This run uses the ASAP7 PDK with modified .lib files. The gates' delay, capacitance and power values were changed, so the results differ from those of the original ASAP7. The other PDK files (.lef, .gds, wire RC) are unchanged.

## config.mk

```make
export PLATFORM = asap7
export DESIGN_NAME = alu_muldiv
export DESIGN_NICKNAME = d
export VERILOG_FILES = /design/src/rtl/alu_muldiv.sv
export SDC_FILE = /design/constraint.sdc
export NUM_CORES = 1
export LEC_CHECK = 0
export BUFFER_PORTS_ARGS = -buffer_cell BUFx4_ASAP7_75t_R
export CAP_MARGIN = 20
export CORE_MARGIN = 1
export CORE_UTILIZATION = 25
export CORNER = TC
export DETAILED_ROUTE_END_ITERATION = 12
export GPL_ROUTABILITY_DRIVEN = 0
export GPL_TIMING_DRIVEN = 0
export PLACE_DENSITY = 0.42
export SYNTH_ARGS = -nofsm -noshare
export SYNTH_HDL_FRONTEND = slang
export SYNTH_SLANG_ARGS = --single-unit
export TC_NLDM_LIB_FILES = /design/modified/asap7sc7p5t_AO_RVT_TT_nldm_211120.lib /design/modified/asap7sc7p5t_INVBUF_RVT_TT_nldm_220122.lib /design/modified/asap7sc7p5t_OA_RVT_TT_nldm_211120.lib /design/modified/asap7sc7p5t_SIMPLE_RVT_TT_nldm_211120.lib /design/modified/asap7sc7p5t_SEQ_RVT_TT_nldm_220123.lib
```

## constraint.sdc

```tcl
# times in ps, capacitances in fF
create_clock -name clk -period 740 [get_ports clk]
set_clock_uncertainty 20 [all_clocks]
set_input_delay 74 -clock clk [delete_from_list [all_inputs] [get_ports clk]]
set_output_delay 74 -clock clk [all_outputs]
set_load 1 [all_outputs]
```

## src/rtl/alu_muldiv.sv

```systemverilog
// alu_muldiv: combinational MIPS-style ALU plus an iterative unsigned multiply/divide
// unit with architectural HI/LO registers and a start/busy/done handshake.
// Optional divider: define ALU_MULDIV_DIV_EN to build it; otherwise DIV completes
// immediately and leaves HI/LO untouched.
module alu_muldiv #(
  parameter int unsigned WIDTH = 32
) (
  input  logic             clk,
  input  logic             rst,
  input  logic [WIDTH-1:0] in1,
  input  logic [WIDTH-1:0] in2,
  input  logic [3:0]       alu_op,
  input  logic             start,
  output logic [WIDTH-1:0] out,
  output logic             zero,
  output logic             busy,
  output logic             done,
  output logic [WIDTH-1:0] hi,
  output logic [WIDTH-1:0] lo
);

  localparam int unsigned ShW  = $clog2(WIDTH);
  localparam int unsigned CntW = ShW + 1;

  localparam logic [3:0] OpAnd  = 4'b0000;
  localparam logic [3:0] OpOr   = 4'b0001;
  localparam logic [3:0] OpAdd  = 4'b0010;
  localparam logic [3:0] OpSll  = 4'b0011;
  localparam logic [3:0] OpSrl  = 4'b0100;
  localparam logic [3:0] OpSub  = 4'b0110;
  localparam logic [3:0] OpSlt  = 4'b0111;
  localparam logic [3:0] OpMult = 4'b1000;
  localparam logic [3:0] OpDiv  = 4'b1001;
  localparam logic [3:0] OpMfhi = 4'b1010;
  localparam logic [3:0] OpMflo = 4'b1011;
  localparam logic [3:0] OpNor  = 4'b1100;

  typedef enum logic [1:0] {StIdle, StRun, StFin} state_e;

  state_e            state_q, state_d;
  logic [CntW-1:0]   cnt_q, cnt_d;
  // acc_hi/acc_lo: {partial product, multiplier} for MULT, {remainder, quotient} for DIV.
  logic [WIDTH-1:0]  acc_hi_q, acc_hi_d;
  logic [WIDTH-1:0]  acc_lo_q, acc_lo_d;
  logic [WIDTH-1:0]  b_q, b_d;
  logic              op_div_q, op_div_d;
  logic [WIDTH-1:0]  hi_q, hi_d;
  logic [WIDTH-1:0]  lo_q, lo_d;
  logic              done_q, done_d;
  logic              accept;

  // Shift-add multiply step: conditionally add multiplicand, then shift the pair right.
  logic [WIDTH:0]    mul_sum;
  logic [WIDTH-1:0]  mul_hi_nxt, mul_lo_nxt;
  assign mul_sum    = {1'b0, acc_hi_q} + (acc_lo_q[0] ? {1'b0, b_q} : '0);
  assign mul_hi_nxt = mul_sum[WIDTH:1];
  assign mul_lo_nxt = {mul_sum[0], acc_lo_q[WIDTH-1:1]};

`ifdef ALU_MULDIV_DIV_EN
  // Restoring divide step. With a zero divisor every step subtracts nothing, so the
  // quotient fills with ones and the remainder ends up equal to the dividend.
  logic [WIDTH:0]    div_shift;
  logic [WIDTH-1:0]  div_diff;
  logic              div_ge;
  assign div_shift = {acc_hi_q, acc_lo_q[WIDTH-1]};
  assign div_ge    = div_shift >= {1'b0, b_q};
  assign div_diff  = div_shift[WIDTH-1:0] - b_q;
`endif

  assign accept = start && (state_q == StIdle) && ((alu_op == OpMult) || (alu_op == OpDiv));
  assign busy   = (state_q != StIdle);
  assign done   = done_q;
  assign hi     = hi_q;
  assign lo     = lo_q;

  // Next-state logic for the multiply/divide sequencer and its datapath.
  always_comb begin
    state_d  = state_q;
    cnt_d    = cnt_q;
    acc_hi_d = acc_hi_q;
    acc_lo_d = acc_lo_q;
    b_d      = b_q;
    op_div_d = op_div_q;
    hi_d     = hi_q;
    lo_d     = lo_q;
    done_d   = 1'b0;
    unique case (state_q)
      StIdle: begin
        if (accept) begin
          op_div_d = (alu_op == OpDiv);
          b_d      = in2;
          acc_hi_d = '0;
          acc_lo_d = in1;
          cnt_d    = CntW'(WIDTH);
          state_d  = StRun;
`ifndef ALU_MULDIV_DIV_EN
          if (alu_op == OpDiv) state_d = StFin;
`endif
        end
      end
      StRun: begin
        cnt_d = cnt_q - CntW'(1);
`ifdef ALU_MULDIV_DIV_EN
        if (op_div_q) begin
          acc_hi_d = div_ge ? div_diff : div_shift[WIDTH-1:0];
          acc_lo_d = {acc_lo_q[WIDTH-2:0], div_ge};
        end else begin
          acc_hi_d = mul_hi_nxt;
          acc_lo_d = mul_lo_nxt;
        end
`else
        acc_hi_d = mul_hi_nxt;
        acc_lo_d = mul_lo_nxt;
`endif
        if (cnt_q == CntW'(1)) state_d = StFin;
      end
      StFin: begin
        state_d = StIdle;
        done_d  = 1'b1;
`ifdef ALU_MULDIV_DIV_EN
        hi_d = acc_hi_q;
        lo_d = acc_lo_q;
`else
        if (!op_div_q) begin
          hi_d = acc_hi_q;
          lo_d = acc_lo_q;
        end
`endif
      end
      default: state_d = StIdle;
    endcase
  end

  // State registers; synchronous reset aborts any operation in flight.
  always_ff @(posedge clk) begin
    if (rst) begin
      state_q  <= StIdle;
      cnt_q    <= '0;
      acc_hi_q <= '0;
      acc_lo_q <= '0;
      b_q      <= '0;
      op_div_q <= 1'b0;
      hi_q     <= '0;
      lo_q     <= '0;
      done_q   <= 1'b0;
    end else begin
      state_q  <= state_d;
      cnt_q    <= cnt_d;
      acc_hi_q <= acc_hi_d;
      acc_lo_q <= acc_lo_d;
      b_q      <= b_d;
      op_div_q <= op_div_d;
      hi_q     <= hi_d;
      lo_q     <= lo_d;
      done_q   <= done_d;
    end
  end

  // Combinational result mux; MULT/DIV and unknown codes read as zero.
  always_comb begin
    out = '0;
    case (alu_op)
      OpAnd:  out = in1 & in2;
      OpOr:   out = in1 | in2;
      OpNor:  out = ~(in1 | in2);
      OpAdd:  out = in1 + in2;
      OpSub:  out = in1 - in2;
      OpSlt:  out = {{(WIDTH-1){1'b0}}, ($signed(in1) < $signed(in2))};
      OpSll:  out = in1 << in2[ShW-1:0];
      OpSrl:  out = in1 >> in2[ShW-1:0];
      OpMfhi: out = hi_q;
      OpMflo: out = lo_q;
      default: out = '0;
    endcase
  end

  assign zero = (out == '0);

endmodule

```

## asap7_excerpts/config.mk

```make
# Some lines of asap7/config.mk
# The design's config.mk overrides what is set with ?=.
export DONT_USE_CELLS          = *x1p*_ASAP7* *xp*_ASAP7*
export DONT_USE_CELLS          += SDF* ICG*
export MIN_ROUTING_LAYER       ?= M2
export MIN_CLK_ROUTING_LAYER   ?= M4
export MAX_ROUTING_LAYER       ?= M7
```

## asap7_excerpts/tech.lef

```lef
# Some lines of asap7/lef/asap7_tech_1x_201209.lef
LAYER M2
  TYPE ROUTING ;
  DIRECTION HORIZONTAL ;
  WIDTH 0.018 ;
  PITCH 0.045 0.036 ;
END M2
LAYER M3
  TYPE ROUTING ;
  DIRECTION VERTICAL ;
  PITCH 0.036 ;
  WIDTH 0.018 ;
END M3
LAYER M4
  TYPE ROUTING ;
  DIRECTION HORIZONTAL ;
  PITCH 0.048 ;
  WIDTH 0.024 ;
END M4
LAYER M5
  TYPE ROUTING ;
  DIRECTION VERTICAL ;
  PITCH 0.048 ;
  WIDTH 0.024 ;
END M5
LAYER M6
  TYPE ROUTING ;
  DIRECTION HORIZONTAL ;
  PITCH 0.064 ;
  WIDTH 0.032 ;
END M6
LAYER M7
  TYPE ROUTING ;
  DIRECTION VERTICAL ;
  PITCH 0.064 ;
  WIDTH 0.032 ;
  TYPE ROUTING ;
  DIRECTION VERTICAL ;
END M7
# Some lines of asap7/lef/asap7sc7p5t_28_R_1x_220121a.lef
SITE asap7sc7p5t
  CLASS CORE ;
  SIZE 0.054 BY 0.270 ;
END asap7sc7p5t
```

## asap7_excerpts/setRC.tcl

```tcl
# Some lines of asap7/setRC.tcl
# kohm/um and fF/um, for estimates until the routed wires are extracted.
set_layer_rc -layer M2 -resistance 4.62311E-02 -capacitance 1.84542E-01
set_layer_rc -layer M3 -resistance 3.63251E-02 -capacitance 1.53955E-01
set_layer_rc -layer M4 -resistance 2.03083E-02 -capacitance 1.89434E-01
set_layer_rc -layer M5 -resistance 1.93005E-02 -capacitance 1.71593E-01
set_layer_rc -layer M6 -resistance 1.18619E-02 -capacitance 1.76146E-01
set_layer_rc -layer M7 -resistance 1.25311E-02 -capacitance 1.47030E-01
set_wire_rc -signal -resistance 3.23151E-02 -capacitance 1.73323E-01
set_wire_rc -clock -resistance 5.13971E-02 -capacitance 1.44549E-01
```

## asap7_excerpts/modified/cells.lib

```liberty
/* Modified .lib (not the original ASAP7 values) */
/* Excerpt of the modified library that the flow read. It holds, for a selection of cell families,
   the type with the most total area after synthesis of run 1. It also covers part of the worst
   setup path after layout of run 1. Delay tables are given for some arcs of that path, cut to the
   rows and columns near its slews and loads. Of an arc's conditions, only those that set its delay
   on the path are kept. The other tables are samples, cut to their first index points. Units and
   nominal conditions, the same in each file, are given once. Everything else is left out. */
/* /design/modified/asap7sc7p5t_AO_RVT_TT_nldm_211120.lib (modified) */
library (asap7sc7p5t_AO_RVT_TT_nldm_211120) {
  delay_model : table_lookup;
  capacitive_load_unit (1,ff);
  leakage_power_unit : "1pW";
  time_unit : "1ps";
  voltage_unit : "1V";
  nom_voltage : 0.7;
  lu_table_template (delay_template_7x7_x1) {
    variable_1 : input_net_transition;
    variable_2 : total_output_net_capacitance;
  }
  cell (AO21x1_ASAP7_75t_R) {
    area : 0.08748;
    leakage_power () {
      value : 139.533;
    }
    pin (Y) {
      direction : output;
      function : "(A1 * A2) + (B)";
      max_capacitance : 46.08;
    }
    pin (A1) {
      direction : input;
      capacitance : 0.400338;
    }
    pin (A2) {
      direction : input;
      capacitance : 0.410414;
    }
    pin (B) {
      direction : input;
      capacitance : 0.410931;
    }
  }
  cell (AO21x2_ASAP7_75t_R) {
    area : 0.10206;
    pin (Y) {
      direction : output;
      function : "(A1 * A2) + (B)";
      max_capacitance : 92.16;
      timing () {
        related_pin : "A2";
        timing_sense : positive_unate;
        timing_type : combinational;
        cell_rise (delay_template_7x7_x1) {
          index_1 ("10, 20, 40");
          index_2 ("2.88, 5.76, 11.52");
          values ( \
            "17.6036, 21.9895, 30.1123", \
            "19.7267, 24.0991, 32.2184", \
            "23.4182, 27.8214, 35.9357" \
          );
        }
      }
    }
    pin (A1) {
      direction : input;
      capacitance : 0.400564;
    }
    pin (A2) {
      direction : input;
      capacitance : 0.411696;
    }
    pin (B) {
      direction : input;
      capacitance : 0.412161;
    }
  }
}
/* /design/modified/asap7sc7p5t_INVBUF_RVT_TT_nldm_220122.lib (modified) */
library (asap7sc7p5t_INVBUF_RVT_TT_nldm_211120) {
  lu_table_template (delay_template_7x7_x1) {
    variable_1 : input_net_transition;
    variable_2 : total_output_net_capacitance;
  }
  power_lut_template (power_template_7x7_x1) {
    variable_1 : input_transition_time;
    variable_2 : total_output_net_capacitance;
  }
  cell (BUFx2_ASAP7_75t_R) {
    area : 0.0729;
    leakage_power () {
      value : 216.917;
    }
    pin (Y) {
      direction : output;
      function : "A";
      max_capacitance : 92.16;
      internal_power () {
        related_pin : "A";
        rise_power (power_template_7x7_x1) {
          index_1 ("5, 10, 20");
          index_2 ("1.44, 2.88");
          values ( \
            "0.203338, 0.213062", \
            "0.199073, 0.20799", \
            "0.190196, 0.195888" \
          );
        }
      }
    }
    pin (A) {
      direction : input;
      capacitance : 0.464823;
    }
  }
  cell (BUFx6f_ASAP7_75t_R) {
    area : 0.1458;
    pin (Y) {
      direction : output;
      function : "A";
      max_capacitance : 184.32;
      timing () {
        related_pin : "A";
        timing_sense : positive_unate;
        timing_type : combinational;
        cell_rise (delay_template_7x7_x1) {
          index_1 ("10, 20");
          index_2 ("2.88, 5.76");
          values ( \
            "12.9717, 14.8808", \
            "15.5831, 17.4844" \
          );
        }
      }
    }
    pin (A) {
      direction : input;
      capacitance : 1.0465;
    }
  }
  cell (INVx1_ASAP7_75t_R) {
    area : 0.04374;
    leakage_power () {
      value : 85.9468;
    }
    pin (Y) {
      direction : output;
      function : "!A";
      max_capacitance : 46.08;
      timing () {
        related_pin : "A";
        timing_sense : negative_unate;
        timing_type : combinational;
        cell_rise (delay_template_7x7_x1) {
          index_1 ("5, 10, 20");
          index_2 ("0.72, 1.44");
          values ( \
            "5.94015, 8.46348", \
            "7.48145, 9.98967", \
            "9.97015, 13.131" \
          );
        }
      }
    }
    pin (A) {
      direction : input;
      capacitance : 0.464946;
    }
  }
}
/* /design/modified/asap7sc7p5t_OA_RVT_TT_nldm_211120.lib (modified) */
library (asap7sc7p5t_OA_RVT_TT_nldm_211120) {
  lu_table_template (delay_template_7x7_x1) {
    variable_1 : input_net_transition;
    variable_2 : total_output_net_capacitance;
  }
  power_lut_template (power_template_7x7_x1) {
    variable_1 : input_transition_time;
    variable_2 : total_output_net_capacitance;
  }
  cell (OA211x2_ASAP7_75t_R) {
    area : 0.11664;
    leakage_power () {
      value : 201.226;
    }
    pin (Y) {
      direction : output;
      function : "(A1 * B * C) + (A2 * B * C)";
      max_capacitance : 92.16;
      timing () {
        related_pin : "B";
        timing_sense : positive_unate;
        timing_type : combinational;
        when : "(A1 * !A2 * C)";
        cell_rise (delay_template_7x7_x1) {
          index_1 ("5, 10, 20");
          index_2 ("1.44, 2.88, 5.76");
          values ( \
            "14.5162, 16.7552, 20.4912", \
            "15.2062, 17.4429, 21.181", \
            "16.4978, 18.7334, 22.4678" \
          );
        }
      }
      internal_power () {
        related_pin : "C";
        when : "(!A1 * A2 * B)";
        rise_power (power_template_7x7_x1) {
          index_1 ("5, 10, 20");
          index_2 ("1.44, 2.88");
          values ( \
            "0.187925, 0.194097", \
            "0.185956, 0.192268", \
            "0.184554, 0.190382" \
          );
        }
      }
    }
    pin (A1) {
      direction : input;
      capacitance : 0.405116;
    }
    pin (A2) {
      direction : input;
      capacitance : 0.429034;
    }
    pin (B) {
      direction : input;
      capacitance : 0.326864;
    }
    pin (C) {
      direction : input;
      capacitance : 0.335697;
    }
  }
}
/* /design/modified/asap7sc7p5t_SIMPLE_RVT_TT_nldm_211120.lib (modified) */
library (asap7sc7p5t_SIMPLE_RVT_TT_nldm_211120) {
  lu_table_template (delay_template_7x7_x1) {
    variable_1 : input_net_transition;
    variable_2 : total_output_net_capacitance;
  }
  cell (AND2x2_ASAP7_75t_R) {
    area : 0.08748;
    leakage_power () {
      value : 184.237;
    }
    pin (Y) {
      direction : output;
      function : "(A * B)";
      max_capacitance : 92.16;
    }
    pin (A) {
      direction : input;
      capacitance : 0.439827;
    }
    pin (B) {
      direction : input;
      capacitance : 0.478953;
    }
  }
  cell (AND4x1_ASAP7_75t_R) {
    area : 0.10206;
    pin (Y) {
      direction : output;
      function : "(A * B * C * D)";
      max_capacitance : 46.08;
      timing () {
        related_pin : "A";
        timing_sense : positive_unate;
        timing_type : combinational;
        cell_rise (delay_template_7x7_x1) {
          index_1 ("5, 10, 20, 40");
          index_2 ("0.72, 1.44, 2.88");
          values ( \
            "26.6804, 30.8593, 37.9311", \
            "27.8239, 32.0386, 39.0582", \
            "30.4712, 34.6457, 41.6934", \
            "35.699, 39.9369, 46.9899" \
          );
        }
      }
    }
    pin (A) {
      direction : input;
      capacitance : 0.541104;
    }
    pin (B) {
      direction : input;
      capacitance : 0.502794;
    }
    pin (C) {
      direction : input;
      capacitance : 0.499867;
    }
    pin (D) {
      direction : input;
      capacitance : 0.516679;
    }
  }
  cell (MAJx2_ASAP7_75t_R) {
    area : 0.13122;
    leakage_power () {
      value : 292.995;
    }
    pin (Y) {
      direction : output;
      function : "(A * B) + (A * C) + (B * C)";
      max_capacitance : 92.16;
      timing () {
        related_pin : "A";
        timing_sense : positive_unate;
        timing_type : combinational;
        when : "(B * !C)";
        cell_fall (delay_template_7x7_x1) {
          index_1 ("5, 10, 20");
          index_2 ("1.44, 2.88, 5.76");
          values ( \
            "18.1359, 20.6202, 24.72", \
            "19.1032, 21.5882, 25.6821", \
            "21.3224, 23.8067, 27.9033" \
          );
        }
      }
    }
    pin (A) {
      direction : input;
      capacitance : 0.436261;
    }
    pin (B) {
      direction : input;
      capacitance : 0.823228;
    }
    pin (C) {
      direction : input;
      capacitance : 0.700077;
    }
  }
  cell (NAND2x1_ASAP7_75t_R) {
    area : 0.08748;
    leakage_power () {
      value : 153.276;
    }
    pin (Y) {
      direction : output;
      function : "(!A) + (!B)";
      max_capacitance : 46.08;
      timing () {
        related_pin : "B";
        timing_sense : negative_unate;
        timing_type : combinational;
        cell_fall (delay_template_7x7_x1) {
          index_1 ("10, 20");
          index_2 ("0.72, 1.44");
          values ( \
            "5.70061, 7.19215", \
            "7.15106, 9.17616" \
          );
        }
      }
    }
    pin (A) {
      direction : input;
      capacitance : 0.772343;
    }
    pin (B) {
      direction : input;
      capacitance : 0.772458;
    }
  }
  cell (NOR2x1_ASAP7_75t_R) {
    area : 0.08748;
    leakage_power () {
      value : 115.709;
    }
    pin (Y) {
      direction : output;
      function : "(!A * !B)";
      max_capacitance : 46.08;
      timing () {
        related_pin : "A";
        timing_sense : negative_unate;
        timing_type : combinational;
        cell_rise (delay_template_7x7_x1) {
          index_1 ("5, 10, 20");
          index_2 ("0.72, 1.44, 2.88");
          values ( \
            "6.7422, 8.78036, 12.7955", \
            "7.83449, 9.88874, 13.9248", \
            "9.56874, 11.8546, 15.9123" \
          );
        }
      }
    }
    pin (A) {
      direction : input;
      capacitance : 0.710966;
    }
    pin (B) {
      direction : input;
      capacitance : 0.722198;
    }
  }
  cell (OR3x1_ASAP7_75t_R) {
    area : 0.08748;
    leakage_power () {
      value : 159.046;
    }
    pin (Y) {
      direction : output;
      function : "(A) + (B) + (C)";
      max_capacitance : 46.08;
    }
    pin (A) {
      direction : input;
      capacitance : 0.496868;
    }
    pin (B) {
      direction : input;
      capacitance : 0.464572;
    }
    pin (C) {
      direction : input;
      capacitance : 0.464812;
    }
  }
  cell (OR4x1_ASAP7_75t_R) {
    area : 0.10206;
    pin (Y) {
      direction : output;
      function : "(A) + (B) + (C) + (D)";
      max_capacitance : 46.08;
      timing () {
        related_pin : "B";
        timing_sense : positive_unate;
        timing_type : combinational;
        cell_rise (delay_template_7x7_x1) {
          index_1 ("40, 80");
          index_2 ("0.72, 1.44");
          values ( \
            "12.4642, 14.1458", \
            "15.4797, 17.2007" \
          );
        }
      }
    }
    pin (A) {
      direction : input;
      capacitance : 0.500787;
    }
    pin (B) {
      direction : input;
      capacitance : 0.463558;
    }
    pin (C) {
      direction : input;
      capacitance : 0.460133;
    }
    pin (D) {
      direction : input;
      capacitance : 0.476475;
    }
  }
  cell (XNOR2x2_ASAP7_75t_R) {
    area : 0.16038;
    leakage_power () {
      value : 316.96;
    }
    pin (Y) {
      direction : output;
      function : "(A * B) + (!A * !B)";
      max_capacitance : 92.16;
      timing () {
        related_pin : "A";
        timing_sense : positive_unate;
        timing_type : combinational;
        when : "B";
        cell_rise (delay_template_7x7_x1) {
          index_1 ("5, 10");
          index_2 ("1.44, 2.88, 5.76");
          values ( \
            "14.0768, 16.4524, 20.5322", \
            "14.819, 17.1943, 21.2749" \
          );
        }
      }
    }
    pin (A) {
      direction : input;
      capacitance : 0.943475;
    }
    pin (B) {
      direction : input;
      capacitance : 0.912138;
    }
  }
}
/* /design/modified/asap7sc7p5t_SEQ_RVT_TT_nldm_220123.lib (modified) */
library (asap7sc7p5t_SEQ_RVT_TT_nldm_220123) {
  lu_table_template (delay_template_7x7) {
    variable_1 : input_net_transition;
    variable_2 : total_output_net_capacitance;
  }
  power_lut_template (passive_power_template_7x1) {
    variable_1 : input_transition_time;
  }
  cell (DFFHQNx1_ASAP7_75t_R) {
    area : 0.2916;
    leakage_power () {
      value : 259.603;
    }
    pin (QN) {
      direction : output;
      function : "IQN";
      max_capacitance : 46.08;
      timing () {
        related_pin : "CLK";
        timing_sense : non_unate;
        timing_type : rising_edge;
        cell_rise (delay_template_7x7) {
          index_1 ("5, 10, 20");
          index_2 ("0.72, 1.44, 2.88");
          values ( \
            "43.6036, 48.1354, 55.5163", \
            "45.2085, 49.7454, 57.1279", \
            "48.2387, 52.7769, 60.1585" \
          );
        }
      }
    }
    pin (CLK) {
      direction : input;
      capacitance : 0.360799;
      internal_power () {
        when : "(!D * !QN)";
        fall_power (passive_power_template_7x1) {
          index_1 ("5, 10");
          values ( \
            "0.952569, 0.946872" \
          );
        }
      }
    }
    pin (D) {
      direction : input;
      capacitance : 0.424705;
    }
    ff (IQN,IQNN) {
      clocked_on : "CLK";
      next_state : "!D";
    }
  }
}
```

The following results are with the modified .lib, not the original.
# ---- Yosys cells after proc, flatten, opt, wreduce, memory -nomap -nowiden
# Cells that the tools add are included.
dict set report classes {
  n_addsub 4
  order_cmp 1
  eq_ne 16
  shifts 2
  n_mux 13
  bitwise 4
  n_reduce_logical 12
}
# operator count
set ops {}
lappend ops {{$pmux W32 S10} 1}
lappend ops {{$pmux W32 S2} 2}
lappend ops {{$mux W32} 3}
lappend ops {{$add A32 B32 Y33} 1}
lappend ops {{$add A32 B32 Y32} 1}
lappend ops {{$and A32 B32 Y32} 1}
lappend ops {{$logic_not A32 Y1} 1}
lappend ops {{$lt A32 B32 Y1} 1}
lappend ops {{$not A32 Y32} 1}
lappend ops {{$or A32 B32 Y32} 1}
lappend ops {{$shl A32 B5 Y32} 1}
lappend ops {{$shr A32 B5 Y32} 1}
lappend ops {{$sub A32 B32 Y32} 1}
lappend ops {{$eq A4 B4 Y1 const B} 5}
lappend ops {{$eq A4 B3 Y1 const B} 3}
lappend ops {{$pmux W6 S2} 1}
lappend ops {{$eq A4 B2 Y1 const B} 2}
lappend ops {{$reduce_and A2 Y1} 4}
lappend ops {{$eq A6 B1 Y1 const B} 1}
lappend ops {{$mux W2} 3}
lappend ops {{$mux W6} 1}
lappend ops {{$sub A6 B1 Y6 const B} 1}
lappend ops {{$eq A4 B1 Y1 const B} 1}
lappend ops {{$logic_not A4 Y1} 1}
lappend ops {{10 further kinds} 13}
dict set report totals {
  reg_bits 170
  inputBits 71
  out_inout_bits 99
  elab_cells 61
}

# ---- Logic depth before layout (Yosys ltp)
# Gate-level depths: netlist of run 1.
dict set report depth {
  ltp_word 5
  ltp_mapped 23
  ltp_nobuf 22
}

# ---- Worst setup path after synthesis of run 1
# Ideal clock, no wire load.
dict set report synth_timing {
  path_kind {input port to output port}
  startpoint {input port in2[10]}
  endpoint {output port zero}
  t_arrival_ps 635.3
  t_required_ps 646.0
  slack_ps 10.7
  cell_stages 23
  path_buffers 1
  cell_sequence {BUFx2 XNOR2x2 AND2x2 AND3x1 AND4x1 AO211x2 AND2x4 NAND2x1 AND3x1 OR3x1 AND2x2 MAJx2 FAx1 OR4x1 OA211x2 AND4x1 AND4x1 AND5x1 AND4x1 AND4x1 AND5x1 AND5x1 AND4x2}
}
dict set report synth_between {
  elab_chain_len 4
  elab_cells_between_ends 8
  cone_classes {2 x add/sub; 1 x order compare; 1 x mux; 3 x bitwise; 1 x reduce/logical}
}
# item line_no
set synth_lines {}
lappend synth_lines {{start, declared} 11} ;# input logic [WIDTH-1:0] in2,
lappend synth_lines {{branches (longest 2 deep; another with $sub A32 B32 Y32)} --}
lappend synth_lines {{$pmux W32 S10 (*)} 162} ;# case (alu_op)
lappend synth_lines {{$logic_not A32 Y1 (*)} 177} ;# assign zero = (out == '0);
lappend synth_lines {{end, declared} 15} ;# output logic zero,
# Mark *: on every way between the ends.

# ---- Worst setup path in the final report of run 1
dict set report layout_timing {
  startpoint {input port in2[2]}
  endpoint {output port zero}
}
# Same word-level chain as after synthesis.

# ---- The excerpt's cells in the synthesized netlist of run 1
# cell count total_area_um2
set synth_cells_by_type {}
lappend synth_cells_by_type {DFFHQNx1 170 49.572}
lappend synth_cells_by_type {OA211x2 267 31.143}
lappend synth_cells_by_type {BUFx2 315 22.964}
lappend synth_cells_by_type {NAND2x1 226 19.770}
lappend synth_cells_by_type {AO21x1 209 18.283}
lappend synth_cells_by_type {XNOR2x2 92 14.755}
lappend synth_cells_by_type {AND2x2 160 13.997}
lappend synth_cells_by_type {NOR2x1 121 10.585}
lappend synth_cells_by_type {OR3x1 106 9.273}
lappend synth_cells_by_type {INVx1 201 8.792}
lappend synth_cells_by_type {MAJx2 59 7.742}
lappend synth_cells_by_type {AND4x1 33 3.368}
lappend synth_cells_by_type {OR4x1 30 3.062}
lappend synth_cells_by_type {BUFx6f 2 0.292}
lappend synth_cells_by_type {AO21x2 1 0.102}
lappend synth_cells_by_type {{other types (39)} 704 90.075}
lappend synth_cells_by_type {total 2696 303.774}

# ---- Slew, load and delay along the final worst setup path of run 1
# With extracted wires. A load is pins plus wire; the timer also models wire resistance, so a delay can differ from the table's value at that load.
dict set report layout_launch {
  path_kind {input port to output port}
  input_arrival_ps 74.0
}
# cell arc edges wire_delay_in_ps input_slew_ps load_cap_fF cell_delay_ps
set layout_arcs {}
lappend layout_arcs {BUFx4 A->Y fall->fall 0.1 0.2 4.69 20.9}
lappend layout_arcs {BUFx3 A->Y fall->fall 1.2 14.0 7.62 21.4}
lappend layout_arcs {AND2x2 A->Y fall->fall 0.5 18.5 1.44 25.1}
lappend layout_arcs {AOI211x1 B->Y fall->rise 0.1 10.1 2.44 16.6}
lappend layout_arcs {AO21x2 A2->Y rise->rise 0.5 28.0 5.27 24.3}
lappend layout_arcs {AO211x2 A2->Y rise->rise 1.4 21.1 1.59 21.1}
lappend layout_arcs {AND2x4 B->Y rise->rise 0.2 9.6 2.95 20.2}
lappend layout_arcs {NAND2x1 B->Y rise->fall 0.7 12.2 1.02 6.7}
lappend layout_arcs {AND3x4 A->Y fall->fall 0.1 7.6 1.30 22.7}
lappend layout_arcs {OR3x1 B->Y fall->fall 0.1 9.4 0.87 15.7}
lappend layout_arcs {AND2x2 A->Y fall->fall 0.1 7.0 0.96 19.8}
lappend layout_arcs {MAJx2 A->Y fall->fall 0.1 8.4 1.14 18.3}
lappend layout_arcs {FAx1 CI->CON fall->rise 0.1 7.7 3.26 27.4}
lappend layout_arcs {OR4x1 B->Y rise->rise 1.2 52.8 0.84 13.7}
lappend layout_arcs {OA211x2 B->Y rise->rise 0.1 6.3 0.65 13.5}
lappend layout_arcs {AND4x1 A->Y rise->rise 0.0 5.9 2.34 35.3}
lappend layout_arcs {AND4x1 A->Y rise->rise 0.6 29.4 1.16 35.5}
lappend layout_arcs {AND5x1 B->Y rise->rise 0.1 18.7 0.95 41.0}
lappend layout_arcs {AND4x1 B->Y rise->rise 0.1 18.5 0.69 31.0}
lappend layout_arcs {AND4x1 B->Y rise->rise 0.1 14.5 2.69 40.3}
lappend layout_arcs {AND5x1 A->Y rise->rise 0.9 32.5 1.09 43.1}
lappend layout_arcs {AND5x2 A->Y rise->rise 0.1 19.8 2.04 36.1}
lappend layout_arcs {AND4x2 A->Y rise->rise 0.6 19.5 1.18 35.7}
lappend layout_arcs {BUFx6f A->Y rise->rise 0.1 15.5 1.14 13.2}
dict set report layout_capture {
  t_arrival_ps 681.9
  t_required_ps 646.0
  slack_ps -35.9
}

The following results are with the modified .lib, not the original.
==> metrics.md, run 1 <==
| Metric | Value |
|---|---|
| CP Cell Sequence | `BUFx4 > BUFx3 > AND2x2 > AOI211x1 > AO21x2 > AO211x2 > AND2x4 > NAND2x1 > AND3x4 > OR3x1 > AND2x2 > MAJx2 > FAx1 > OR4x1 > OA211x2 > AND4x1 > AND4x1 > AND5x1 > AND4x1 > AND4x1 > AND5x1 > AND5x2 > AND4x2 > BUFx6f` |
| Cts hold-fix bufs | `0` |
| Multi-input logic area | `~220 um^2` |
| Flip-flop and latch area | `just under 50 um^2` |
| Largest net degree at the start of global routing | `17` |
| Final setup violation count | `1` |
| Core footprint | `1200 um^2` |
| Most frequent cells in the layout | `BUFx2, OA211x2, NAND2x1` |
| Yosys top cell area share | `0.163` |
| CTS tree | `built` |
| All-Layer GR Usage | `0.116` |
| Synthesis-to-finish area growth | `11.7%` |
| Num CTS Buffers | `17` |
| Maximum VDD drop | `2.12 mV` |
| Unrepaired setup endpoints after global routing | `true` |
| Max clock buf depth | `2` |
| Setup WS post-layout | `-35.9 ps` |
| # diodes | `0` |
| Worst skew pair latency | `63 ps` |
| Row count | `128` |
| DRC | `0` |
| Slowest-stage cell, CP | `AND5x1` |
| Final Hold Viols | `0` |
| Critical Path End Type | `output port` |
| # H-tree levels | `4` |
| Pleak | `about 450 nW` |
| Cell family with most CP delay | `simple AND/OR/NAND/NOR gates` |
| Crit path kind | `in -> out` |
| Most common cell after layout, fill and taps aside | `BUFx2` |
| Bufs and invs on worst path | `3` |
| Worst Path Max Fanout | `10` |
| DR iter-0 viols | `781` |
| Finished Core Util | `0.282` |
| Initial Util | `0.252` |
| Fin crit period | `776 ps` |
| Yosys warns | `1` |
| Cells after Synth | `between 2,000 and 3,000` |
| Num ports | `170` |
| Async S/R FF share, synth | `0` |
| ANT nets after route | `0` |
| Die Wd | `36.9 um` |
| DIE AREA | `approximately 1400 um^2` |
| Final setup TNS | `-35.9 ps` |
| Unique cell type count in the Yosys netlist | `54` |
| CP dominant cell by count | `AND4x1` |
| R2r setup slk | `around 240 ps` |
| Max-slew violation count | `0` |
| Req. time, crit path | `roughly 650 ps` |
| Register bit total from synthesis | `170` |
| # fillers | `about 5,700` |
| Mean Syn Cell Area | `0.113 um^2` |
| Achievable Freq | `between 1 and 1.5 GHz` |
| Buffers on Ports | `around 140` |
| Die height | `36.9 um` |
| First-pass GRT wire length | `roughly 18 mm` |
| Hold Crit Class | `in -> reg` |
| Clk slew on worst S/H paths | `between 9 and 10 ps` |
| Ys flop type | `DFFHQNx1` |
| Routed wire length | `13.7 mm` |
| CTS root buffer | `BUFx8` |
| Routed len/inst | `4.27 um` |
| DR vias/cell | `slightly above 9` |
| Share of layout cells above drive strength 1 | `0.491` |
| Cell Area, Synth | `304 um^2` |
| Sequential element share of the synthesized area | `0.163` |
| MaxCap Viol Count | `0` |
| PwrDens | `about 3500 nW/um^2` |
| Slowest stage delay, CP | `~43 ps` |
| Critical path arrival | `682 ps` |
| Overflow after GRT | `0` |
| Final worst-path cycle share | `1.05` |
| Layout Nets | `~2,900` |
| Startpoint class of the critical path | `input pin` |
| Cell taking the most area after synthesis | `DFFHQNx1` |
| Most area-consuming cells after synthesis | `DFFHQNx1, OA211x2, BUFx2` |
| Status | `finished, violations left` |
| Vias after detailed routing | `a little under 30,000` |
| Router iterations before antenna repair | `4` |
| Worst-margin pin slew | `~84 ps` |
| Vias in the first global route | `24,100` |
| Dpl hpwl | `11.3 mm` |
| Post-synth net total | `2,771` |
| Max-slew headroom | `0.738` |
| Clk sinks | `170` |
| Failing checks | `setup timing` |
| Final Hold Slack | `29.3 ps` |
[flip-flops by register name, indices dropped and copies added (netlist names)]
register,flops
acc_lo_q,32
done,1
b_q,32
hi,32
op_div_q,1
acc_hi_q,32
state_q,2
lo,32
cnt_q,6
[path summary, 6_finish.rpt]
kind	startpoint	depth (start not counted)	endpoint
worst max-delay path	in2[2]	24	zero
worst min-delay path	in2[5]	3	b_q[5]
worst max register to register	acc_lo_q[0]	19	acc_hi_q[29]
worst min register to register	acc_lo_q[7]	1	acc_lo_q[7]
[worst reg2reg max path: stages (launching register included)]
cell and delay [ps]:
DFFHQNx1 45, BUFx2 28, BUFx2 35, BUFx2 42
BUFx2 38, BUFx2 41, NOR2x1 21, FAx1 27
AO21x1 18, AO221x1 14, OAI21x1 8, AOI21x1 16
AOI22x1 17, AO211x2 20, AO32x1 24, AOI21x1 17
OA31x2 19, OA21x2 12, XOR2x2 17, OAI22x1 7
[layout make-up]
cell class                      count  area share
Tap cell                          321      0.0276
Clock inverter                     11     0.00653
Inverter                          207      0.0276
Clock buffer                       21      0.0175
Timing Repair Buffer              160      0.0473
Buffer                            328      0.0778
Multi-Input combinational cell   1989       0.650
Sequential cell                   170       0.146
[synth_stat cells, drive strengths merged, types with 6 or more instances]
master / n
BUF: 330
OA211: 267
NAND2: 226
AO21: 210
INV: 207
DFFHQN: 170
AND2: 163
NOR2: 121
OR3: 106
OA21: 96
OR2: 96
XNOR2: 92
AND3: 67
MAJ: 59
OAI21: 51
AOI211: 50
AOI21: 44
AO32: 40
XOR2: 38
AND4: 35
OR4: 30
AO221: 27
OAI22: 27
OA222: 16
AO211: 15
AND5: 14
AO22: 14
AOI221: 14
NOR3: 13
AOI22: 8
NAND3: 8
OR5: 8
OA22: 7
OA33: 7
AO222: 6
[per-stage QoR]
stage                     power [mW]  instances  worst slack, ps  area [um^2]
final                           1.18       3207            -35.9          339
after global routing            1.20       3207            -41.6          339
after CTS                       1.18       3207            -35.1          339
after detailed placement       0.859       3153             -114          327
after global placement         0.860       3153             -115          327
after floorplan                0.770       2696             10.7          304
[layer usage]
metal	wire, um	track usage
M7	0	0
M5	427	0.0234
M2	5130	0.258
M3	6730	0.243
M4	1400	0.0340
M6	9	0
[power breakdown]
group / internal, mW / switching, mW / total [mW]
logic: 0.208 / 0.181 / 0.389
registers: 0.472 / 0.00510 / 0.477
clock network: 0.207 / 0.110 / 0.317
[cells by family (layout without fill, tap and decap cells)]
family	after synthesis	after routing	synth area share
AND/OR/NAND/NOR	887	887	0.268
XOR/XNOR	130	130	0.0686
flip-flops	170	170	0.163
adder cells (fa/ha/maj)	63	63	0.0282
buffers and inverters	537	727	0.113
AO/OA/AOI/OAI	909	909	0.359
[timing repair]
action	in CTS	in global routing
pin swaps	29	3
gates resized for setup	56	1
endpoints found under the setup margin	1	1
setup buffers	24	0
Power figures use the tool's default switching activity.
==> inputs of run 2 (changes only) <==
--- a/config.mk
+++ b/config.mk
@@ -5,15 +5,14 @@
 export SDC_FILE = /design/constraint.sdc
 export NUM_CORES = 1
 export LEC_CHECK = 0
-export BUFFER_PORTS_ARGS = -buffer_cell BUFx4_ASAP7_75t_R
+export BUFFER_PORTS_ARGS = -buffer_cell BUFx2_ASAP7_75t_R
 export CAP_MARGIN = 20
 export CORE_MARGIN = 1
-export CORE_UTILIZATION = 25
+export CORE_UTILIZATION = 50
 export CORNER = TC
 export DETAILED_ROUTE_END_ITERATION = 12
-export GPL_ROUTABILITY_DRIVEN = 0
 export GPL_TIMING_DRIVEN = 0
-export PLACE_DENSITY = 0.42
+export PLACE_DENSITY = 0.72
 export SYNTH_ARGS = -nofsm -noshare
 export SYNTH_HDL_FRONTEND = slang
 export SYNTH_SLANG_ARGS = --single-unit
The following results are with the modified .lib, not the original.
==> run 2 against run 1 <==
The flow still finishes with violations (setup timing). Clock power grew 2%. Non-clock buffer count is 6 higher. Sequential power barely moved. Worst hold slack worse by 5.9 ps. Via count grew 0.90%. Clock-buffer cell count is 3 lower. Sequential cell count unchanged. Register-to-register slack improved by 15 ps. Die area decreased by 48%. Power shrank 0.96%. Combinational power decreased by 4%. Largest cell class unchanged. Highest routed layer is now M7.
==> metrics.md, run 2 (same netlist as run 1, synthesis figures left out) <==
| Metric | Value |
|---|---|
| Crit path kind | `in -> out` |
| Flip-flop and latch area | `approximately 50 um^2` |
| Largest net degree at the start of global routing | `20` |
| Dpl hpwl | `9.09 mm` |
| Pleak | `between 400 and 500 nW` |
| Num ports | `170` |
| CP Cell Sequence | `BUFx2 > INVx1 > OA211x2 > AOI211x1 > AO21x2 > AO211x2 > AND2x4 > NAND2x1 > AND3x1 > OR3x1 > AND2x2 > MAJx2 > FAx1 > OR4x1 > OA211x2 > AND4x1 > AND4x1 > AND5x1 > AND4x1 > AND4x2 > AND5x1 > AND5x1 > AND4x2 > BUFx3` |
| GP Congestion | `between 0.7 and 0.8` |
| Final worst-path cycle share | `1.04` |
| Die height | `roughly 27 um` |
| First-pass GRT wire length | `~16 mm` |
| Req. time, crit path | `roughly 650 ps` |
| Initial Util | `0.509` |
| Layout Nets | `around 3,000` |
| Buffers on Ports | `around 140` |
| Clk slew on worst S/H paths | `approximately 10 ps` |
| Critical path arrival | `674 ps` |
| DR iter-0 viols | `just under 900` |
| Status | `finished, violations left` |
| Max-slew violation count | `0` |
| Post-Place Cell Area | `319 um^2` |
| Hold Crit Class | `in -> reg` |
| Bufs and invs on worst path | `3` |
| Most frequent cells in the layout | `BUFx2, OA211x2, NAND2x1` |
| Clk sinks | `170` |
| Achievable Freq | `1.30 GHz` |
| # H-tree levels | `4` |
| Vias in the first global route | `between 20,000 and 30,000` |
| Slowest stage delay, CP | `between 40 and 50 ps` |
| CTS root buffer | `BUFx8` |
| Startpoint class of the critical path | `input pin` |
| Final Hold Slack | `23.4 ps` |
| Worst Path Max Fanout | `7` |
| Cell family with most CP delay | `simple AND/OR/NAND/NOR gates` |
| # diodes | `0` |
| Final setup TNS | `-28.0 ps` |
| Max-slew headroom | `0.780` |
| Overflow after GRT | `0` |
| # placed instances | `about 3,000` |
| Final cell count without fillers | `around 3,100` |
| Max clock buf depth | `2` |
| Unrepaired setup endpoints after global routing | `true` |
| All-Layer GR Usage | `0.183` |
| R2R cell count | `20` |
| Worst-margin pin slew | `around 70 ps` |
| Critical Path End Type | `output port` |
| ANT nets after route | `0` |
| Routed wire length | `11.2 mm` |
| # fillers | `about 3,200` |
| Setup Slack @ Placement | `-99.5 ps` |
| DR vias/cell | `about 9.6` |
| Failing checks | `setup timing` |
| Overall Power | `1.17 mW` |
| Die Wd | `between 20 and 30 um` |
| Num CTS Buffers | `17` |
| Multi-input logic area | `220 um^2` |
| Router iterations before antenna repair | `6` |
| DRC | `0` |
| Slowest-stage cell, CP | `AND5x1` |
| Finished Core Util | `0.557` |
| WP depth | `24` |
| WHS Path Cells | `4` |
| Row count | `90` |
| Synthesis-to-finish area growth | `9.45%` |
| Final setup violation count | `1` |
| DIE AREA | `around 700 um^2` |
| PwrDens | `roughly 3500 nW/um^2` |
| MaxCap Viol Count | `0` |
| Worst skew pair latency | `a little over 60 ps` |
| Most common cell after layout, fill and taps aside | `BUFx2` |
| Post-route design area | `between 300 and 400 um^2` |
| Share of layout cells above drive strength 1 | `0.491` |
| Core footprint | `approximately 600 um^2` |
| CTS tree | `built` |
| Maximum VDD drop | `around 2.3 mV` |
| Setup WS post-layout | `-28.0 ps` |
| Final Hold Viols | `0` |
| Vias after detailed routing | `approximately 30,000` |
| Fin crit period | `768 ps` |
| Routed len/inst | `about 3.6 um` |
[run 2: repair_timing]
action                                  in CTS  in global routing
pin swaps                                   29                  4
setup buffers                               26                  4
gates resized for setup                     40                  6
endpoints found under the setup margin       1                  1
hold buffers                                 0                  0
[run 2: path summary, 6_finish.rpt]
| check | startpoint | to | slack [ps] |
|---|---|---|---|
| max reg2reg | acc_lo_q[0] | acc_hi_q[29] | 252 |
| max | in1[1] | zero | -28 |
| min reg2reg | acc_lo_q[1] | acc_lo_q[1] | 31 |
| min | rst | acc_hi_q[26] | 23 |
[run 2: layout make-up]
type                            instances  area share
Timing Repair Buffer                  166      0.0378
Clock buffer                           18      0.0166
Buffer                                328      0.0783
Inverter                              207      0.0281
Multi-Input combinational cell       1989       0.662
Clock inverter                         14      0.0121
Sequential cell                       170       0.149
Tap cell                              180      0.0158
[run 2: report_power, final]
| part | switching (mW) | internal, mW |
|---|---|---|
| Combinational | 0.171 | 0.200 |
| Clock | 0.120 | 0.204 |
| Sequential | 0.00514 | 0.471 |
| Total | 0.297 | 0.875 |
[run 2: routing by layer]
metal | up-vias | track usage | wire [um]
M7 | - | 0.00277 | 17
M6 | 4 | 0.0000881 | 41
M5 | 46 | 0.0745 | 772
M1 | 9928 | - | -
M3 | 3280 | 0.373 | 5300
M4 | 602 | 0.0669 | 1890
M2 | 15500 | 0.374 | 3190
[run 2: worst reg2reg max path, stage by stage (launching register included)]
cell and delay, ps:
DFFHQNx1 44, BUFx2 26, BUFx2 36, BUFx2 37
BUFx2 37, BUFx2 37, OR3x1 15, INVx1 9
FAx1 26, AO21x1 17, AO221x1 15, OAI21x1 8
AOI21x1 16, AOI22x1 16, AO211x2 20, AO32x1 24
AOI21x1 17, OA31x2 19, OA21x2 12, XOR2x2 16
OAI22x1 7
==> inputs of run 3 (changes only) <==
--- a/config.mk
+++ b/config.mk
@@ -8,11 +8,11 @@
 export BUFFER_PORTS_ARGS = -buffer_cell BUFx2_ASAP7_75t_R
 export CAP_MARGIN = 20
 export CORE_MARGIN = 1
-export CORE_UTILIZATION = 50
+export CORE_UTILIZATION = 60
 export CORNER = TC
 export DETAILED_ROUTE_END_ITERATION = 12
 export GPL_TIMING_DRIVEN = 0
-export PLACE_DENSITY = 0.72
+export PLACE_DENSITY = 0.8
 export SYNTH_ARGS = -nofsm -noshare
 export SYNTH_HDL_FRONTEND = slang
 export SYNTH_SLANG_ARGS = --single-unit
==> constraint.sdc (replaced) <==
# times in ps, capacitances in fF
create_clock -name clk -period 760 [get_ports clk]
set_clock_uncertainty 20 [all_clocks]
set_input_delay 76 -clock clk [delete_from_list [all_inputs] [get_ports clk]]
set_output_delay 76 -clock clk [all_outputs]
set_load 1 [all_outputs]
The following results are with the modified .lib, not the original.
==> run 3 against run 2 <==
The run still ends with setup timing unresolved. Sequential cell count did not move. Worst hold slack gained 4.1 ps. Core utilization is 10 points higher. Critical path type unchanged. Largest cell class unchanged. Design area shrank 0.45%. Critical path depth grew 1.
==> metrics.md, run 3 (same netlist as run 1, synthesis figures left out) <==
| Metric | Value |
|---|---|
| Worst Path Max Fanout | `10` |
| Initial Util | `0.603` |
| Max clock buf depth | `2` |
| Overall Power | `roughly 1.1 mW` |
| DIE AREA | `600 um^2` |
| Vias after detailed routing | `just under 30,000` |
| Clk slew on worst S/H paths | `about 9.4 ps` |
| Clock power frac | `0.261` |
| DRC | `0` |
| Share of layout cells above drive strength 1 | `0.491` |
| Worst-margin pin slew | `~72 ps` |
| Unrepaired setup endpoints after global routing | `true` |
| Setup WS post-layout | `-9.61 ps` |
| Router iterations before antenna repair | `8` |
| Die Wd | `24.5 um` |
| Hold Crit Class | `in -> reg` |
| Finished Core Util | `0.657` |
| Final Hold Slack | `27.5 ps` |
| Critical R2R Launch | `acc_lo_q[0]` |
| Routed wire length | `10.7 mm` |
| DR iter-0 viols | `~1,000` |
| Critical Path End Type | `output port` |
| Startpoint class of the critical path | `input pin` |
| Final setup violation count | `1` |
| Dpl hpwl | `between 8 and 9 mm` |
| Buffers on Ports | `roughly 140` |
| Net Switching | `between 0.2 and 0.3 mW` |
| CTS root buffer | `BUFx8` |
| Routed len/inst | `approximately 3.5 um` |
| First-pass GRT wire length | `15.1 mm` |
| R2r setup slk | `276 ps` |
| Core footprint | `slightly above 500 um^2` |
| Worst skew pair latency | `60 ps` |
| Row count | `83` |
| Largest net degree at the start of global routing | `17` |
| # placed instances | `approximately 3,000` |
| Synthesis-to-finish area growth | `8.95%` |
| Most common cell after layout, fill and taps aside | `BUFx2` |
| P_int | `approximately 0.85 mW` |
| Critical path startpoint | `in2[1]` |
| Die height | `approximately 25 um` |
| Combinational power share | `0.323` |
| Worst flop-to-flop path endpoint | `acc_hi_q[29]` |
| Crit path kind | `in -> out` |
| MaxCap Viol Count | `0` |
| Sw Share | `0.243` |
| Vias in the first global route | `approximately 25,000` |
| Final worst-path cycle share | `1.01` |
| Overflow after GRT | `0` |
| Pleak | `between 400 and 500 nW` |
| Num CTS Buffers | `17` |
| Achievable Freq | `between 1 and 1.5 GHz` |
| DR vias/cell | `around 9.6` |
| All-Layer GR Usage | `0.209` |
| Max-slew violation count | `0` |
| Failing checks | `setup timing` |
| # diodes | `0` |
| Post-route design area | `~330 um^2` |
| GP Congestion | `between 0.7 and 0.8` |
| # H-tree levels | `4` |
| Post-Place Cell Area | `roughly 320 um^2` |
| ANT nets after route | `0` |
| Fin crit period | `between 700 and 800 ps` |
| Req. time, crit path | `664 ps` |
| Clk sinks | `170` |
| CTS tree | `built` |
| Sequential power share | `0.415` |
| PwrDens | `3380 nW/um^2` |
| Max-slew headroom | `0.776` |
| Status | `finished, violations left` |
| Most frequent cells in the layout | `BUFx2, OA211x2, NAND2x1` |
| R2R cell count | `20` |
| Cts hold-fix bufs | `0` |
| Setup crit end | `zero` |
| WHS Path Cells | `4` |
| Layout Nets | `slightly below 3,000` |
| Critical path arrival | `674 ps` |
| Maximum VDD drop | `~3.0 mV` |
| # fillers | `~2,700` |
| Final cell count without fillers | `3,063` |
| Final Hold Viols | `0` |
| Num ports | `170` |
-- run 3: cell count changes in the layout (fill, tap and decap cells not counted), sizes merged --
cell / delta
BUF: +6
CKINVDC: -6
INV: +5
-- run 3: worst max-delay path, stage by stage --
cell	delay, ps
BUFx3	16
BUFx12f	16
BUFx4f	21
OA211x2	19
AOI211x1	13
AO21x2	20
AO211x2	21
AND2x4	20
NAND2x1	6
AND3x1	17
OR3x1	19
AND2x4	19
MAJx2	19
FAx1	28
OR4x1	14
OA211x2	13
AND4x1	32
AND4x1	34
AND5x1	38
AND4x1	33
AND4x1	38
AND5x1	43
AND5x1	40
AND4x2	36
BUFx3	14
-- run 3: what timing repair did --
| action | CTS | global route |
|---|---|---|
| gates resized for setup | 38 | 5 |
| pin swaps | 27 | 12 |
| setup buffers | 24 | 10 |
| cloned | 0 | 0 |
| endpoints found under the hold margin | 0 | 0 |
| setup endpoints to repair | 1 | 1 |
-- run 3: per-layer routing --
layer,share of wire,routed length (um),global-route usage,up-vias
M7,0.0053,57,0.00998,-
M6,0.0074,79,0.00577,21
M5,0.080,857,0.0962,81
M4,0.18,1940,0.0790,815
M3,0.46,4960,0.420,3496
M2,0.26,2800,0.417,15000
M1,-,-,-,9939
-- run 3: worst min path at each step --
| stage | slack [ps] | from | endpoint |
|---|---|---|---|
| after floorplan | 28 | acc_lo_q[10] | acc_lo_q[10] |
| after global placement | 30 | acc_lo_q[25] | acc_lo_q[25] |
| after detailed placement | 30 | acc_lo_q[12] | acc_lo_q[12] |
| after CTS | 23 | rst | acc_hi_q[26] |
| after global routing | 26 | rst | acc_hi_q[26] |
| final | 27 | rst | acc_hi_q[26] |
-- run 3: power by group through the flow --
stage | Combinational (mW) | Sequential (mW) | Clock (mW)
finish | 0.362 | 0.465 | 0.292
global route | 0.367 | 0.465 | 0.301
CTS | 0.350 | 0.465 | 0.293
detailed placement | 0.340 | 0.474 | 0
global placement | 0.337 | 0.474 | 0
floorplan | 0.277 | 0.473 | 0
-- run 3: area by class of cell --
class / count / area, um^2 / area share
well taps: 166 / 4.84 / 0.0146
inverters: 207 / 9.30 / 0.0281
flip-flops and latches: 170 / 49.6 / 0.150
clock inverters: 13 / 2.32 / 0.00700
repair buffers: 170 / 12.9 / 0.0390
clock buffers: 18 / 5.51 / 0.0167
plain buffers: 330 / 26.3 / 0.0794
multi-input cells: 1989 / 220 / 0.665
-- run 3: metrics by stage --
step	setup slack [ps]	setup TNS, ps
after floorplan	26.7	0
after global placement	-81.1	-81.1
after detailed placement	-79.0	-79.0
after CTS	-7.49	-7.49
after global routing	-18.6	-18.6
final	-9.61	-9.61
